## config.mk

```make
export PLATFORM = asap7
export DESIGN_NAME = serial_mem_slave
export DESIGN_NICKNAME = d
export VERILOG_FILES = /design/src/rtl/serial_mem_pkg.sv /design/src/rtl/serial_mem_scl_sync.sv /design/src/rtl/serial_mem_slave.sv
export SDC_FILE = /design/constraint.sdc
export NUM_CORES = 1
export LEC_CHECK = 0
export BUFFER_PORTS_ARGS = -buffer_cell BUFx3_ASAP7_75t_R
export CELL_PAD_IN_SITES_DETAIL_PLACEMENT = 1
export CELL_PAD_IN_SITES_GLOBAL_PLACEMENT = 1
export CORE_ASPECT_RATIO = 0.6
export CORE_MARGIN = 1.2
export CORE_UTILIZATION = 40
export CORNER = BC
export DETAILED_ROUTE_END_ITERATION = 10
export GPL_TIMING_DRIVEN = 0
export PLACE_DENSITY = 0.72
export SLEW_MARGIN = 20
export SYNTH_ARGS = -nofsm -noshare
export SYNTH_HDL_FRONTEND = slang
export SYNTH_HIERARCHICAL = 1
export SYNTH_MINIMUM_KEEP_SIZE = 0
export SYNTH_SLANG_ARGS = --single-unit
```

## constraint.sdc

```tcl
# times in ps, capacitances in fF
create_clock -name clock -period 270 [get_ports clock]
set_clock_uncertainty 10 [all_clocks]
set_input_delay 13.5 -clock clock [delete_from_list [all_inputs] [get_ports clock]]
set_output_delay 13.5 -clock clock [all_outputs]
set_load 10 [all_outputs]
```

## src/rtl/serial_mem_pkg.sv

```systemverilog
// Shared definitions for the serial memory slave.
// Holds the FSM state encoding and the default parameter values used by
// serial_mem_slave and its testbench.
package serial_mem_pkg;

  localparam int ADDR_W_DEF  = 3;
  localparam int DATA_W_DEF  = 8;
  localparam int LEN_W_DEF   = 2;
  localparam int TIMEOUT_DEF = 1024;

  typedef enum logic [2:0] {
    ST_IDLE = 3'd0,
    ST_RW   = 3'd1,
    ST_ADDR = 3'd2,
    ST_LEN  = 3'd3,
    ST_DATA = 3'd4,
    ST_STOP = 3'd5
  } state_e;

endpackage

```

## src/rtl/serial_mem_scl_sync.sv

```systemverilog
// Two-flop synchronisers for the asynchronous scl/sda pad inputs, plus a
// rising-edge detector on the synchronised scl.
// Ports:
//   clock, reset : system clock, synchronous active-high reset
//   scl, sda_i   : asynchronous serial clock / data from the pad
//   sda_s        : synchronised sda
//   scl_rise     : one-clock pulse on a synchronised scl 0->1 transition
module scl_sync (
  input  logic clock,
  input  logic reset,
  input  logic scl,
  input  logic sda_i,
  output logic sda_s,
  output logic scl_rise
);

  logic scl_meta_q, scl_meta_d;
  logic scl_sync_q, scl_sync_d;
  logic scl_prev_q, scl_prev_d;
  logic sda_meta_q, sda_meta_d;
  logic sda_sync_q, sda_sync_d;

  always_comb begin
    scl_meta_d = scl;
    scl_sync_d = scl_meta_q;
    scl_prev_d = scl_sync_q;
    sda_meta_d = sda_i;
    sda_sync_d = sda_meta_q;
  end

  // Idle bus levels: scl low, sda high.
  always_ff @(posedge clock) begin
    if (reset) begin
      scl_meta_q <= 1'b0;
      scl_sync_q <= 1'b0;
      scl_prev_q <= 1'b0;
      sda_meta_q <= 1'b1;
      sda_sync_q <= 1'b1;
    end else begin
      scl_meta_q <= scl_meta_d;
      scl_sync_q <= scl_sync_d;
      scl_prev_q <= scl_prev_d;
      sda_meta_q <= sda_meta_d;
      sda_sync_q <= sda_sync_d;
    end
  end

  assign sda_s    = sda_sync_q;
  assign scl_rise = scl_sync_q & ~scl_prev_q;

endmodule

```

## src/rtl/serial_mem_slave.sv

```systemverilog
// Serial memory slave: a framed bit-serial protocol (start, rw, address,
// burst length, data words, stop) clocked by scl rising edges, accessing a
// small flop-array memory. Reads shift words out LSB first on sda_o.
// Ports:
//   clock, reset  : system clock, synchronous active-high reset
//   scl, sda_i    : asynchronous serial clock / data from the master
//   sda_o, sda_oe : serial read data and pad output enable
//   busy          : frame in progress
//   frame_done    : one-clock pulse on a good stop bit
//   frame_err     : sticky, stop bit sampled low
//   timeout_err   : sticky, frame aborted for lack of scl edges
//
// state   | meaning
// IDLE    | waiting for a start bit (sda low on scl rise)
// RW      | sampling the direction bit (1 = read)
// ADDR    | shifting in the start address, MSB first
// LEN     | shifting in the burst length field, MSB first
// DATA    | moving data words, LSB first, one word per DATA_W edges
// STOP    | sampling the stop bit
module serial_mem_slave
  import serial_mem_pkg::*;
#(
  parameter int ADDR_W  = ADDR_W_DEF,
  parameter int DATA_W  = DATA_W_DEF,
  parameter int LEN_W   = LEN_W_DEF,
  parameter int TIMEOUT = TIMEOUT_DEF
) (
  input  logic clock,
  input  logic reset,
  input  logic scl,
  input  logic sda_i,
  output logic sda_o,
  output logic sda_oe,
  output logic busy,
  output logic frame_done,
  output logic frame_err,
  output logic timeout_err
);

  localparam int DEPTH = 2 ** ADDR_W;
  localparam int BIT_W = $clog2(ADDR_W + LEN_W + DATA_W + 1);
  localparam int TMO_W = $clog2(TIMEOUT + 1);
  localparam logic [TMO_W-1:0] TMO_LOAD = TMO_W'(TIMEOUT);

  logic sda_s, scl_rise;

  scl_sync u_sync (
    .clock    (clock),
    .reset    (reset),
    .scl      (scl),
    .sda_i    (sda_i),
    .sda_s    (sda_s),
    .scl_rise (scl_rise)
  );

  state_e              state_q, state_d;
  logic                rw_q, rw_d;
  logic [ADDR_W-1:0]   addr_q, addr_d;
  logic [LEN_W-1:0]    len_q, len_d;
  logic [BIT_W-1:0]    bit_q, bit_d;
  logic [DATA_W-1:0]   shift_q, shift_d;
  logic [TMO_W-1:0]    tmo_q, tmo_d;
  logic                sda_o_q, sda_o_d;
  logic                sda_oe_q, sda_oe_d;
  logic                busy_q, busy_d;
  logic                done_q, done_d;
  logic                ferr_q, ferr_d;
  logic                terr_q, terr_d;
  logic                wr_pend_q, wr_pend_d;
  logic [ADDR_W-1:0]   wr_addr_q, wr_addr_d;
  logic [DATA_W-1:0]   wr_data_q, wr_data_d;
  logic [DATA_W-1:0]   mem_q [DEPTH];

  logic [ADDR_W-1:0]   addr_inc;
  logic [DATA_W-1:0]   rd_word, rd_next, wr_shift;
  logic                last_bit;

  always_comb begin
    state_d   = state_q;
    rw_d      = rw_q;
    addr_d    = addr_q;
    len_d     = len_q;
    bit_d     = bit_q;
    shift_d   = shift_q;
    sda_o_d   = sda_o_q;
    sda_oe_d  = sda_oe_q;
    done_d    = 1'b0;
    ferr_d    = ferr_q;
    terr_d    = terr_q;
    wr_pend_d = 1'b0;
    wr_addr_d = wr_addr_q;
    wr_data_d = wr_data_q;
    addr_inc  = addr_q + ADDR_W'(1);
    rd_word   = mem_q[addr_q];
    rd_next   = mem_q[addr_inc];
    wr_shift  = {sda_s, shift_q[DATA_W-1:1]};
    last_bit  = 1'b0;

    if (state_q == ST_IDLE || scl_rise) tmo_d = TMO_LOAD;
    else                                tmo_d = tmo_q - TMO_W'(1);

    if (state_q != ST_IDLE && !scl_rise && tmo_q == TMO_W'(1)) begin
      // Abort; a partial write word never reaches wr_pend, so it is dropped.
      state_d  = ST_IDLE;
      terr_d   = 1'b1;
      sda_oe_d = 1'b0;
      sda_o_d  = 1'b0;
      bit_d    = '0;
    end else if (scl_rise) begin
      case (state_q)
        ST_IDLE: begin
          if (!sda_s) begin
            state_d = ST_RW;
            bit_d   = '0;
            addr_d  = '0;
            len_d   = '0;
          end
        end
        ST_RW: begin
          rw_d    = sda_s;
          bit_d   = '0;
          state_d = ST_ADDR;
        end
        ST_ADDR: begin
          addr_d = (addr_q << 1) | ADDR_W'(sda_s);
          if (int'(bit_q) == ADDR_W - 1) begin
            bit_d   = '0;
            state_d = ST_LEN;
          end else begin
            bit_d = bit_q + BIT_W'(1);
          end
        end
        ST_LEN: begin
          len_d = (len_q << 1) | LEN_W'(sda_s);
          if (int'(bit_q) == LEN_W - 1) begin
            bit_d   = '0;
            state_d = ST_DATA;
            if (rw_q) begin
              shift_d  = rd_word;
              sda_o_d  = rd_word[0];
              sda_oe_d = 1'b1;
            end
          end else begin
            bit_d = bit_q + BIT_W'(1);
          end
        end
        ST_DATA: begin
          last_bit = (int'(bit_q) == DATA_W - 1);
          if (rw_q) begin
            if (last_bit) begin
              shift_d = rd_next;
              sda_o_d = rd_next[0];
            end else begin
              shift_d = shift_q >> 1;
              sda_o_d = shift_q[1];
            end
          end else begin
            shift_d = wr_shift;
            if (last_bit) begin
              // Commit is deferred one clock so the memory sees whole words only.
              wr_pend_d = 1'b1;
              wr_addr_d = addr_q;
              wr_data_d = wr_shift;
            end
          end
          if (last_bit) begin
            bit_d  = '0;
            addr_d = addr_inc;
            if (len_q == '0) begin
              state_d  = ST_STOP;
              sda_oe_d = 1'b0;
              sda_o_d  = 1'b0;
            end else begin
              len_d = len_q - LEN_W'(1);
            end
          end else begin
            bit_d = bit_q + BIT_W'(1);
          end
        end
        ST_STOP: begin
          if (sda_s) done_d = 1'b1;
          else       ferr_d = 1'b1;
          state_d = ST_IDLE;
        end
        default: state_d = ST_IDLE;
      endcase
    end

    busy_d = (state_d != ST_IDLE);
  end

  always_ff @(posedge clock) begin
    if (reset) begin
      state_q   <= ST_IDLE;
      rw_q      <= 1'b0;
      addr_q    <= '0;
      len_q     <= '0;
      bit_q     <= '0;
      shift_q   <= '0;
      tmo_q     <= TMO_LOAD;
      sda_o_q   <= 1'b0;
      sda_oe_q  <= 1'b0;
      busy_q    <= 1'b0;
      done_q    <= 1'b0;
      ferr_q    <= 1'b0;
      terr_q    <= 1'b0;
      wr_pend_q <= 1'b0;
      wr_addr_q <= '0;
      wr_data_q <= '0;
      for (int i = 0; i < DEPTH; i++) mem_q[i] <= '0;
    end else begin
      state_q   <= state_d;
      rw_q      <= rw_d;
      addr_q    <= addr_d;
      len_q     <= len_d;
      bit_q     <= bit_d;
      shift_q   <= shift_d;
      tmo_q     <= tmo_d;
      sda_o_q   <= sda_o_d;
      sda_oe_q  <= sda_oe_d;
      busy_q    <= busy_d;
      done_q    <= done_d;
      ferr_q    <= ferr_d;
      terr_q    <= terr_d;
      wr_pend_q <= wr_pend_d;
      wr_addr_q <= wr_addr_d;
      wr_data_q <= wr_data_d;
      if (wr_pend_q) mem_q[wr_addr_q] <= wr_data_q;
    end
  end

  assign sda_o       = sda_o_q;
  assign sda_oe      = sda_oe_q;
  assign busy        = busy_q;
  assign frame_done  = done_q;
  assign frame_err   = ferr_q;
  assign timeout_err = terr_q;

endmodule

```

==> results.txt, run 1 <==
htree depth - 4
wire per inst - 2.93 um
Die W - 22.4 um
drt initial violations - 212
CTS tree - built
biggest fanout along the worst timing path - 8
most common cell after layout, fill and taps aside - DFFHQNx1
CTS max path bufs - 2
largest net degree at the start of global routing - 17
CP Data Required Time - 315 ps
I/O pin count - 10
Worst-Skew Late Latency - 65 ps
Layout area overhead - 10.9%
Final min period - 236 ps
HPWL Detailed - 2010 um
Final GP Congestion - 0.635
Post-Syn Nets - 776
chip height - 14.4 um
number of synthesized register bits - 121
Setup Crit Path Kind - reg2reg
fin cells - 913
r2r setup slk - 34 ps
crit end category - flip-flop
PostCTS Resize Cnt - 0
gr usage total - 9.98%
Synth Flop Type - DFFHQNx1
sequential area share after synthesis - 36.6%
YS warnings - 33
die area - 324 um2
CTS clk-pin slew, worst paths - 12 ps
HP Start - reset
Core ar. - 232 um2
setup violators final - 0
Yosys cell types - 41
outcome - finished clean
Synth async-reset ratio - 0%
Starting Density - 41.5%
depth of the worst register-to-register path - 6
Max Transition Viols Final - 0
Via Count - 7685
TritonCTS Sinks - 121
final worst-path cycle share - 87.4%
Syn Area/Cell - 0.125 um2
reg2reg start - bit_q[1]
hold endpoint - u_sync/scl_prev_q
power per standard cell area - 15700 nW/um2
VDD IR max - 7.33 mV
max_slew headroom - 80.0%
CP startpoint kind - flip-flop
Post-CTS Setup Bufs - 0
CP peak stage delay - 55 ps
diode count - 0
setup TNS - 0 ps
DP Cell Count - 867
share of cells above drive strength 1 - 31.8%
commonest cells after routing, fill and taps aside - 121 x DFFHQNx1, 89 x OR3x1, 74 x INVx1, 73 x OAI21x1
ANT nets after route - 0
root buf cell - BUFx4
Rows - 43
worst min path class - in2reg
drt first pass iters - 4
Fin. Hold Viols - 0
# port buffers - 9
Post-Synthesis Cells - 772
crit path DAT - 281 ps
grt total ovfl - 0
synthesized cell area - 96.4 um2
vias in the first global route - 6947
CP max stage cell - DFFHQNx1
hold path cells - 7
leakage power - 77.0 nW
Max Clk Rate - 4240 MHz
Worst R2R End - shift_q[2]
DRC viols - 0
max-capacitance violation count - 0
cts bufs inserted - 17
first-pass GRT wire length - 3940 um
Via-to-Cell Ratio - 8.42
Slew @ Worst Pin - 63.9 ps
RSZ-0062 raised after global routing - false
Detailed Route WL - 2670 um
ordered list of cells on the worst path - NOR3x1, AND3x1, NAND2x1, OA222x2, OA211x2, OA21x2
final net count - 820
==> worst max-delay path: cells and delay by family (launching register included) <==
family | cells | cell delay [ps]
AO/OA/AOI/OAI | 3 | 64
flip-flops | 1 | 55
AND/OR/NAND/NOR | 3 | 95
==> synth_stat cells (2+ instances only) <==
master / number / area share [%]
AND2x4: 4 / 0.61
OA22x2: 2 / 0.30
BUFx12f: 2 / 0.54
INVx1: 74 / 3.4
DFFHQNx1: 121 / 37
OA21x2: 25 / 2.6
BUFx2: 45 / 3.4
OR5x1: 2 / 0.24
AOI22x1: 7 / 1.1
AO221x1: 3 / 0.45
AND5x1: 4 / 0.48
AOI21x1: 8 / 0.97
BUFx4f: 3 / 0.36
BUFx3: 4 / 0.36
OR4x1: 6 / 0.64
AND2x2: 29 / 2.6
AO21x1: 48 / 4.4
NAND3x1: 2 / 0.33
AND4x1: 12 / 1.3
XNOR2x2: 3 / 0.50
NAND2x1: 61 / 5.5
OR2x2: 9 / 0.82
AND3x1: 17 / 1.5
AO32x1: 5 / 0.61
OR3x1: 89 / 8.1
OA211x2: 61 / 7.4
OAI21x1: 73 / 8.8
INVx2: 2 / 0.12
OA222x2: 6 / 1.1
BUFx6f: 5 / 0.76
NOR2x1: 30 / 2.7
==> sequential cells by signal, summed over array words and instances, names as in the netlist, 3 cells and up, named ones only <==
signal     flops
addr_q         3
tmo_q         11
shift_q        7
state_q        3
wr_data_q      8
bit_q          4
mem_q         64
wr_addr_q      3
==> worst max path at each step <==
stage                 startpoint  depth (start not counted)    endpoint
3_5_place_dp            bit_q[1]                          6  shift_q[4]
3_3_place_gp            bit_q[1]                          6  shift_q[4]
5_1_grt        u_sync/scl_prev_d                          8    bit_q[1]
4_1_cts        u_sync/scl_prev_d                          8    bit_q[1]
2_1_floorplan           bit_q[1]                          6  shift_q[1]
6_report                bit_q[1]                          6  shift_q[2]
==> report_power, final <==
group	total (W)	internal, W	switching (W)
Clock	0.000911	0.000603	0.000309
Sequential	0.000688	0.000683	0.00000491
Combinational	0.0000825	0.0000369	0.0000455
Total	0.00168	0.00132	0.000359
==> final cells by class <==
type	instances	area, um2
fillers	1475	125
multi-input cells	514	52.3
flip-flops and latches	121	35.3
clock buffers	25	5.61
plain buffers	59	5.23
inverters	78	3.53
well taps	86	2.51
repair buffers	25	1.95
clock inverters	5	0.467
==> layer usage <==
metal	wire, um	up-vias	GRT usage (%)
M7	0	-	0
M3	1150	448	17.2
M4	320	48	4.36
M5	32	4	1.90
M6	1	0	0
M2	1170	4396	25.5
M1	-	2789	-
==> stage by stage <==
| stage | hold slack (ps) | cell area (um2) | util (%) | setup slack [ps] | total power, W |
|---|---|---|---|---|---|
| 3_5_place_dp | 14.9 | 99.7 | 43.0 | 36.1 | 0.000785 |
| 3_3_place_gp | 14.9 | 99.7 | 43.0 | 36.3 | 0.000783 |
| 6_report | 10.7 | 107 | 46.1 | 34.0 | 0.00168 |
| 2_1_floorplan | -1.29 | 96.4 | - | 57.6 | 0.000772 |
| 4_1_cts | 5.44 | 107 | 46.1 | 37.3 | 0.00169 |
| 5_1_grt | 7.98 | 107 | 46.1 | 24.2 | 0.00172 |
==> kinds of logic after synthesis <==
group / synth area share (%)
flip-flops: 36.6
buffers and inverters: 9.09
XOR/XNOR: 0.847
AND/OR/NAND/NOR: 25.3
AO/OA/AOI/OAI: 28.1
==> timing repair <==
item / CTS / global route
endpoints found under the setup margin: 0 / 0
endpoints found under the hold margin: 11 / 0
hold buffers: 16 / 0
No activity file was read; power rests on OpenSTA's default activity.
==> run 2, diff against run 1 <==
Settings changed: ABC_AREA set to 1, CORE_MARGIN 1.2 to 1.
==> results.txt, run 2 <==
Compound-Gate Fraction of Synth Area - 34.5% (+6.4 points)
biggest fanout along the worst timing path - 10 (+2)
Post-Syn Nets - 771 (-0.64%)
sequential area share after synthesis - 37.1% (+0.47 points)
area share of fa/ha/maj cells after synthesis - 0% (unchanged)
commonest cells after routing, fill and taps aside - 121 x DFFHQNx1, 116 x INVx1, 90 x AO21x1, 70 x NAND2x1, 68 x AOI21x1
Max Transition Viols Final - 0 (unchanged)
DP Cell Count - 862 (-0.58%)
ranking of synthesized cells by area - DFFHQNx1 37%, AO22x1 8.8%, AOI21x1 8.3%, AO21x1 8.3%, NAND2x1 6.4%
Setup crit start - state_q[2]
M3 routed WL - 1020 um (-11%)
biggest regs - mem_q x64, tmo_q x11, wr_data_q x8
power per standard cell area - 17000 nW/um2 (+8.2%)
synth cell count leaders - 121 x DFFHQNx1, 116 x INVx1, 90 x AO21x1, 70 x NAND2x1, 68 x AOI21x1
diode count - 0 (unchanged)
root buf cell - BUFx4
leakage power - 68.5 nW (-11%)
HP Start - scl
wire per inst - 2.81 um (-4.0%)
drt first pass iters - 3 (-1)
reg2reg start - state_q[2]
Max Clk Rate - 4300 MHz (+1.5%)
most area-hungry cell type in the Yosys netlist - DFFHQNx1
gr usage total - 10.4% (+0.46 points)
number of synthesized register bits - 121 (unchanged)
drt initial violations - 79 (-63%)
Worst-Skew Late Latency - 65 ps (about the same)
first-pass GRT wire length - 3820 um (-3.0%)
RSZ-0062 raised after global routing - false
Post-CTS Setup Bufs - 0 (unchanged)
Yosys cell types - 33 (-20%)
I/O pin count - 10 (unchanged)
CTS clk-pin slew, worst paths - 12 ps (about the same)
Multi-input gate area - 51.7 um2 (-1.3%)
largest family of logic cells by synthesized area - compound AO/OA/AOI/OAI gates
Via Count - 7204 (-6.3%)
wire length on M2 - 1190 um (+1.5%)
DRC viols - 0 (unchanged)
crit end category - flip-flop
cts bufs inserted - 17 (unchanged)
setup TNS - 0 ps (unchanged)
ANT nets after route - 0 (unchanged)
total power - 0.00181 W (+7.6%)
worst min path class - in2reg
fin cells - 910 (-0.33%)
share of the synthesized area in the top cell type - 37.1% (+0.47 points)
VDD IR max - 7.29 mV (-0.53%)
share of cells above drive strength 1 - 18.0% (-14 points)
Rows - 43 (unchanged)
grt total ovfl - 0 (unchanged)
TritonCTS Sinks - 121 (unchanged)
setup violators final - 0 (unchanged)
# port buffers - 9 (unchanged)
YS warnings - 33 (unchanged)
final worst-path cycle share - 86.1% (-1.3 points)
chip height - 13.9 um (-3.3%)
HPWL Detailed - 1920 um (-4.4%)
Setup Crit Path Kind - reg2reg
max_slew headroom - 71.7% (-8.3 points)
flip-flop and latch area - 35.3 um2 (unchanged)
Simple-Gate Fraction of Synth Area - 18.9% (-6.4 points)
max FFs per register - 64 (unchanged)
vias in the first global route - 6543 (-5.8%)
Final GP Congestion - 0.613 (-3.5%)
most common cell after layout, fill and taps aside - DFFHQNx1
htree depth - 4 (unchanged)
Via-to-Cell Ratio - 7.92 (-5.9%)
CTS tree - built
largest net degree at the start of global routing - 17 (unchanged)
M4 Wirelength - 322 um (+0.63%)
Final min period - 233 ps (-3.47 ps)
largest register by flop count - mem_q
Syn Area/Cell - 0.124 um2 (-0.61%)
CTS max path bufs - 2 (unchanged)
Layout Utilization - 46.1% (about the same)
Core ar. - 231 um2 (-0.54%)
die area - 306 um2 (-5.6%)
most numerous cell in the Yosys netlist - DFFHQNx1
Slew @ Worst Pin - 90.4 ps (+26.6 ps)
Fin. Hold Viols - 0 (unchanged)
xor-xnor portion of the synthesized cell area - 0.843% (-0.0045 points)
Detailed Route WL - 2560 um (-4.3%)
Layout area overhead - 11.7%
final net count - 815 (-0.61%)
Synth async-reset ratio - 0% (unchanged)
Die W - 21.9 um (-2.3%)
Synth Flop Type - DFFHQNx1
outcome - finished clean
Post-Synthesis Cells - 767 (-0.65%)
synthesized cell area - 95.1 um2 (-1.3%)
max-capacitance violation count - 0 (unchanged)
fillcell total - 1429 (-3.1%)
CP startpoint kind - flip-flop
uppermost layer routed - M5
crit path DAT - 275 ps (-6 ps)
Starting Density - 41.2% (-0.30 points)
CP Data Required Time - 313 ps (-3 ps)
==> run 2: cell count changes in the layout (fill, tap and decap cells not counted), sizes merged, moves of 11 or more <==
cell,delta
AND4,-11
OR3,-88
AND2,-17
AO21,+41
INV,+51
OA211,-60
NAND2,+14
AO22,+64
NOR2,+31
BUF,-30
AOI21,+60
OAI21,-45
==> run 2: metal layers <==
layer,vias up,global-route usage [%]
M3,392,16.7
M7,-,0
M4,38,5.53
M6,0,0
M1,2670,-
M5,0,1.71
M2,4104,27.6
==> run 2: critical path, stage by stage, from the launching register on <==
cell and delay, ps:
DFFHQNx1 55, INVx4 17, NOR2x2 17, NAND2x2 23, INVx3 10, OAI21x1 11, NAND2x2 20, BUFx12f 21
AO21x1 19, AOI21x1 11
==> run 2: where the power goes <==
group | switching (W) | internal [W]
Sequential | 0.00000702 | 0.000687
Clock | 0.000331 | 0.000657
Combinational | 0.0000801 | 0.0000481
Total | 0.000418 | 0.00139
==> run 2: worst paths after layout <==
kind,to,slack [ps],cells after the start
min,u_sync/scl_meta_q,8,8
max reg2reg,shift_q[6],37,9
max,shift_q[6],37,9
min reg2reg,u_sync/sda_s,25,1
==> run 2: what timing repair did <==
item | 4_1_cts | 5_1_grt
endpoints found under the hold margin | 24 | 0
hold buffers | 16 | 0
gates resized for setup | 0 | 0
==> run 2: final cells by class <==
cell class / instances / share of cell area [%]
well taps: 86 / 2.36
clock inverters: 7 / 0.631
multi-input cells: 490 / 48.6
clock buffers: 25 / 5.66
flip-flops and latches: 121 / 33.2
plain buffers: 29 / 2.26
repair buffers: 25 / 1.84
inverters: 127 / 5.46
==> run 2: cells by family after synthesis <==
group	count (synthesis)
flops	121
xor+xnor	5
compound gates	294
simple gates	191
buf+inv	156
==> run 2: through the flow <==
stage / instance area, um2 / hold slack, ps / setup WS [ps]
floorplan: 95.1 / -1.29 / 63.5
global placement: 98.4 / 14.5 / 46.0
detailed placement: 98.4 / 16.0 / 40.7
CTS: 106 / 5.47 / 42.5
global route: 106 / 4.75 / 31.3
finish: 106 / 7.67 / 37.4
==> run 3, diff against run 2 <==
Settings changed: CORE_ASPECT_RATIO 0.6 to unset.
==> results.txt, run 3 (synthesis gave the netlist of run 2 again) <==
# hold bufs at CTS - 16 (unchanged)
crit end category - flip-flop
CP max stage cell - DFFHQNx1
# port buffers - 9 (unchanged)
Fin. Hold Viols - 0 (unchanged)
CP startpoint kind - flip-flop
RSZ-0062 raised after global routing - false
vias in the first global route - 6695 (+2.3%)
Top delay family on crit path - simple AND/OR/NAND/NOR gates
DRC viols - 0 (unchanged)
Core ar. - 233 um2 (+0.86%)
depth of the worst register-to-register path - 7 (-2)
critical path capture point - wr_data_q[3]
ordered list of cells on the worst path - NOR2x1, NAND3x1, INVx2, AND2x2, BUFx2, AO21x1, AOI21x1
GRT M3 Usage - 21.2% (+4.5 points)
Final GP Congestion - 0.563 (-8.2%)
Worst R2R End - wr_data_q[3]
Layout area overhead - 12.1%
Crit. path cell count - 7 (-2)
gr usage total - 9.28% (-1.2 points)
power per standard cell area - 16500 nW/um2 (-3.3%)
reg2reg start - bit_q[0]
final net count - 815 (unchanged)
fin area - 107 um2 (+0.34%)
grt total ovfl - 0 (unchanged)
Min Hold Slack - 9.65 ps (+1.97 ps)
setup TNS - 0 ps (unchanged)
PostCTS Resize Cnt - 0 (unchanged)
Via-to-Cell Ratio - 7.29 (-7.9%)
Final min period - 228 ps (-4.53 ps)
sequential share of power - 39.5% (+1.2 points)
I/O pin count - 10 (unchanged)
htree depth - 4 (unchanged)
cts bufs inserted - 17 (unchanged)
max_slew headroom - 74.1% (+2.4 points)
setup violators final - 0 (unchanged)
Max Transition Viols Final - 0 (unchanged)
Die W - 17.4 um (-20%)
Starting Density - 40.9% (-0.35 points)
Post-CTS Setup Bufs - 0 (unchanged)
switching power - 0.000396 W (-5.3%)
Rows - 56 (+30%)
worst min path class - in2reg
commonest cells after routing, fill and taps aside - 121 x DFFHQNx1, 116 x INVx1, 90 x AO21x1, 70 x NAND2x1, 68 x AOI21x1
Detailed Route WL - 2280 um (-11%)
final worst-path cycle share - 84.5% (-1.7 points)
HPWL Detailed - 1740 um (-9.5%)
CTS max path bufs - 2 (unchanged)
ANT nets after route - 0 (unchanged)
clock power share - 53.3% (-1.3 points)
Sw Share - 22.5% (-0.55 points)
Place WS - 43.4 ps (+2.71 ps)
diode count - 0 (unchanged)
TritonCTS Sinks - 121 (unchanged)
first-pass GRT wire length - 3470 um (-9.0%)
biggest regs - mem_q x64, tmo_q x11, wr_data_q x8
fin cells - 936 (+2.9%)
GRT busiest layer - M3
drt initial violations - 71 (-10%)
Slew @ Worst Pin - 82.8 ps (-7.63 ps)
die area - 304 um2 (-0.66%)
P_int - 0.00136 W (-2.3%)
CTS clk-pin slew, worst paths - 12 ps (about the same)
DP Cell Count - 888 (+3.0%)
drt first pass iters - 3 (unchanged)
chip height - 17.4 um (+25%)
Comb pwr share - 7.1% (about the same)
Setup Crit Path Kind - reg2reg
max-capacitance violation count - 0 (unchanged)
VDD IR max - 6.09 mV (-16%)
Setup crit start - bit_q[0]
Worst-Skew Late Latency - 63 ps (-2 ps)
biggest fanout along the worst timing path - 10 (unchanged)
M2 Track Usage GR - 19.5% (-8.1 points)
M4 usage - 2.04% (-3.5 points)
Via Count - 6828 (-5.2%)
CTS tree - built
Worst Path Buf+Inv - 2 (-1)
worst setup margin - 42.0 ps (+4.53 ps)
wire per inst - 2.43 um (-13%)
placed inst area - 99.2 um2 (+0.77%)
crit path DAT - 267 ps (-8 ps)
share of cells above drive strength 1 - 18.0% (unchanged)
Max Clk Rate - 4390 MHz (+2.0%)
leakage power - 68.1 nW (-0.63%)
largest net degree at the start of global routing - 17 (unchanged)
CP Data Required Time - 309 ps (-3 ps)
CP peak stage delay - 52 ps (-3 ps)
largest register by flop count - mem_q
outcome - finished clean
max FFs per register - 64 (unchanged)
most common cell after layout, fill and taps aside - DFFHQNx1
root buf cell - BUFx4
r2r setup slk - 42 ps (+5 ps)
## run 3: cell types whose count changed in the layout (fill, tap and decap cells not counted), sizes merged
cell  delta
BUF      +3
INV      -3
## run 3: area by class of cell
type,count,area [um2]
Buffer,29,2.41
Clock buffer,28,5.90
Clock inverter,4,0.394
Fill cell,1501,126
Inverter,127,5.80
Multi-Input combinational cell,490,51.7
Sequential cell,121,35.3
Tap cell,112,3.27
Timing Repair Buffer,25,1.95
## run 3: how the worst min path moves through the flow
stage	slack [ps]	end	startpoint	cells after the start
CTS	7	u_sync/scl_meta_q	scl	8
global route	8	u_sync/scl_meta_q	scl	8
floorplan	-1	u_sync/scl_prev_d	reset	1
detailed placement	15	u_sync/scl_meta_q	scl	3
finish	10	u_sync/scl_meta_q	scl	8
global placement	15	u_sync/scl_meta_q	scl	3
## run 3: metrics by stage
stage / utilization [%] / power [W]
2_1_floorplan: - / 0.000817
3_3_place_gp: 42.6 / 0.000834
3_5_place_dp: 42.6 / 0.000835
4_1_cts: 45.8 / 0.00176
5_1_grt: 45.8 / 0.00179
6_report: 45.8 / 0.00176
## run 3: routing by layer
| metal | wire [um] | up-vias | share of wire (%) |
|---|---|---|---|
| M7 | 0 | - | 0 |
| M6 | 0 | 0 | 0 |
| M5 | 28 | 0 | 1.2 |
| M4 | 115 | 30 | 5.1 |
| M3 | 1260 | 233 | 55 |
| M2 | 876 | 3895 | 38 |
| M1 | - | 2670 | - |
## run 3: power groups by stage
| stage | registers [W] | clock network (W) | logic [W] |
|---|---|---|---|
| 6_report | 0.000694 | 0.000937 | 0.000125 |
| 5_1_grt | 0.000694 | 0.000963 | 0.000131 |
| 2_1_floorplan | 0.000714 | 0 | 0.000104 |
| 4_1_cts | 0.000694 | 0.000941 | 0.000125 |
| 3_3_place_gp | 0.000715 | 0 | 0.000119 |
| 3_5_place_dp | 0.000715 | 0 | 0.000120 |
## run 3: tightest hold or removal path: stages
cell and delay (ps):
BUFx2 11, BUFx2 12, BUFx3 11, BUFx2 12
INVx1 5, BUFx2 12, NOR2x1 5, BUFx2 12
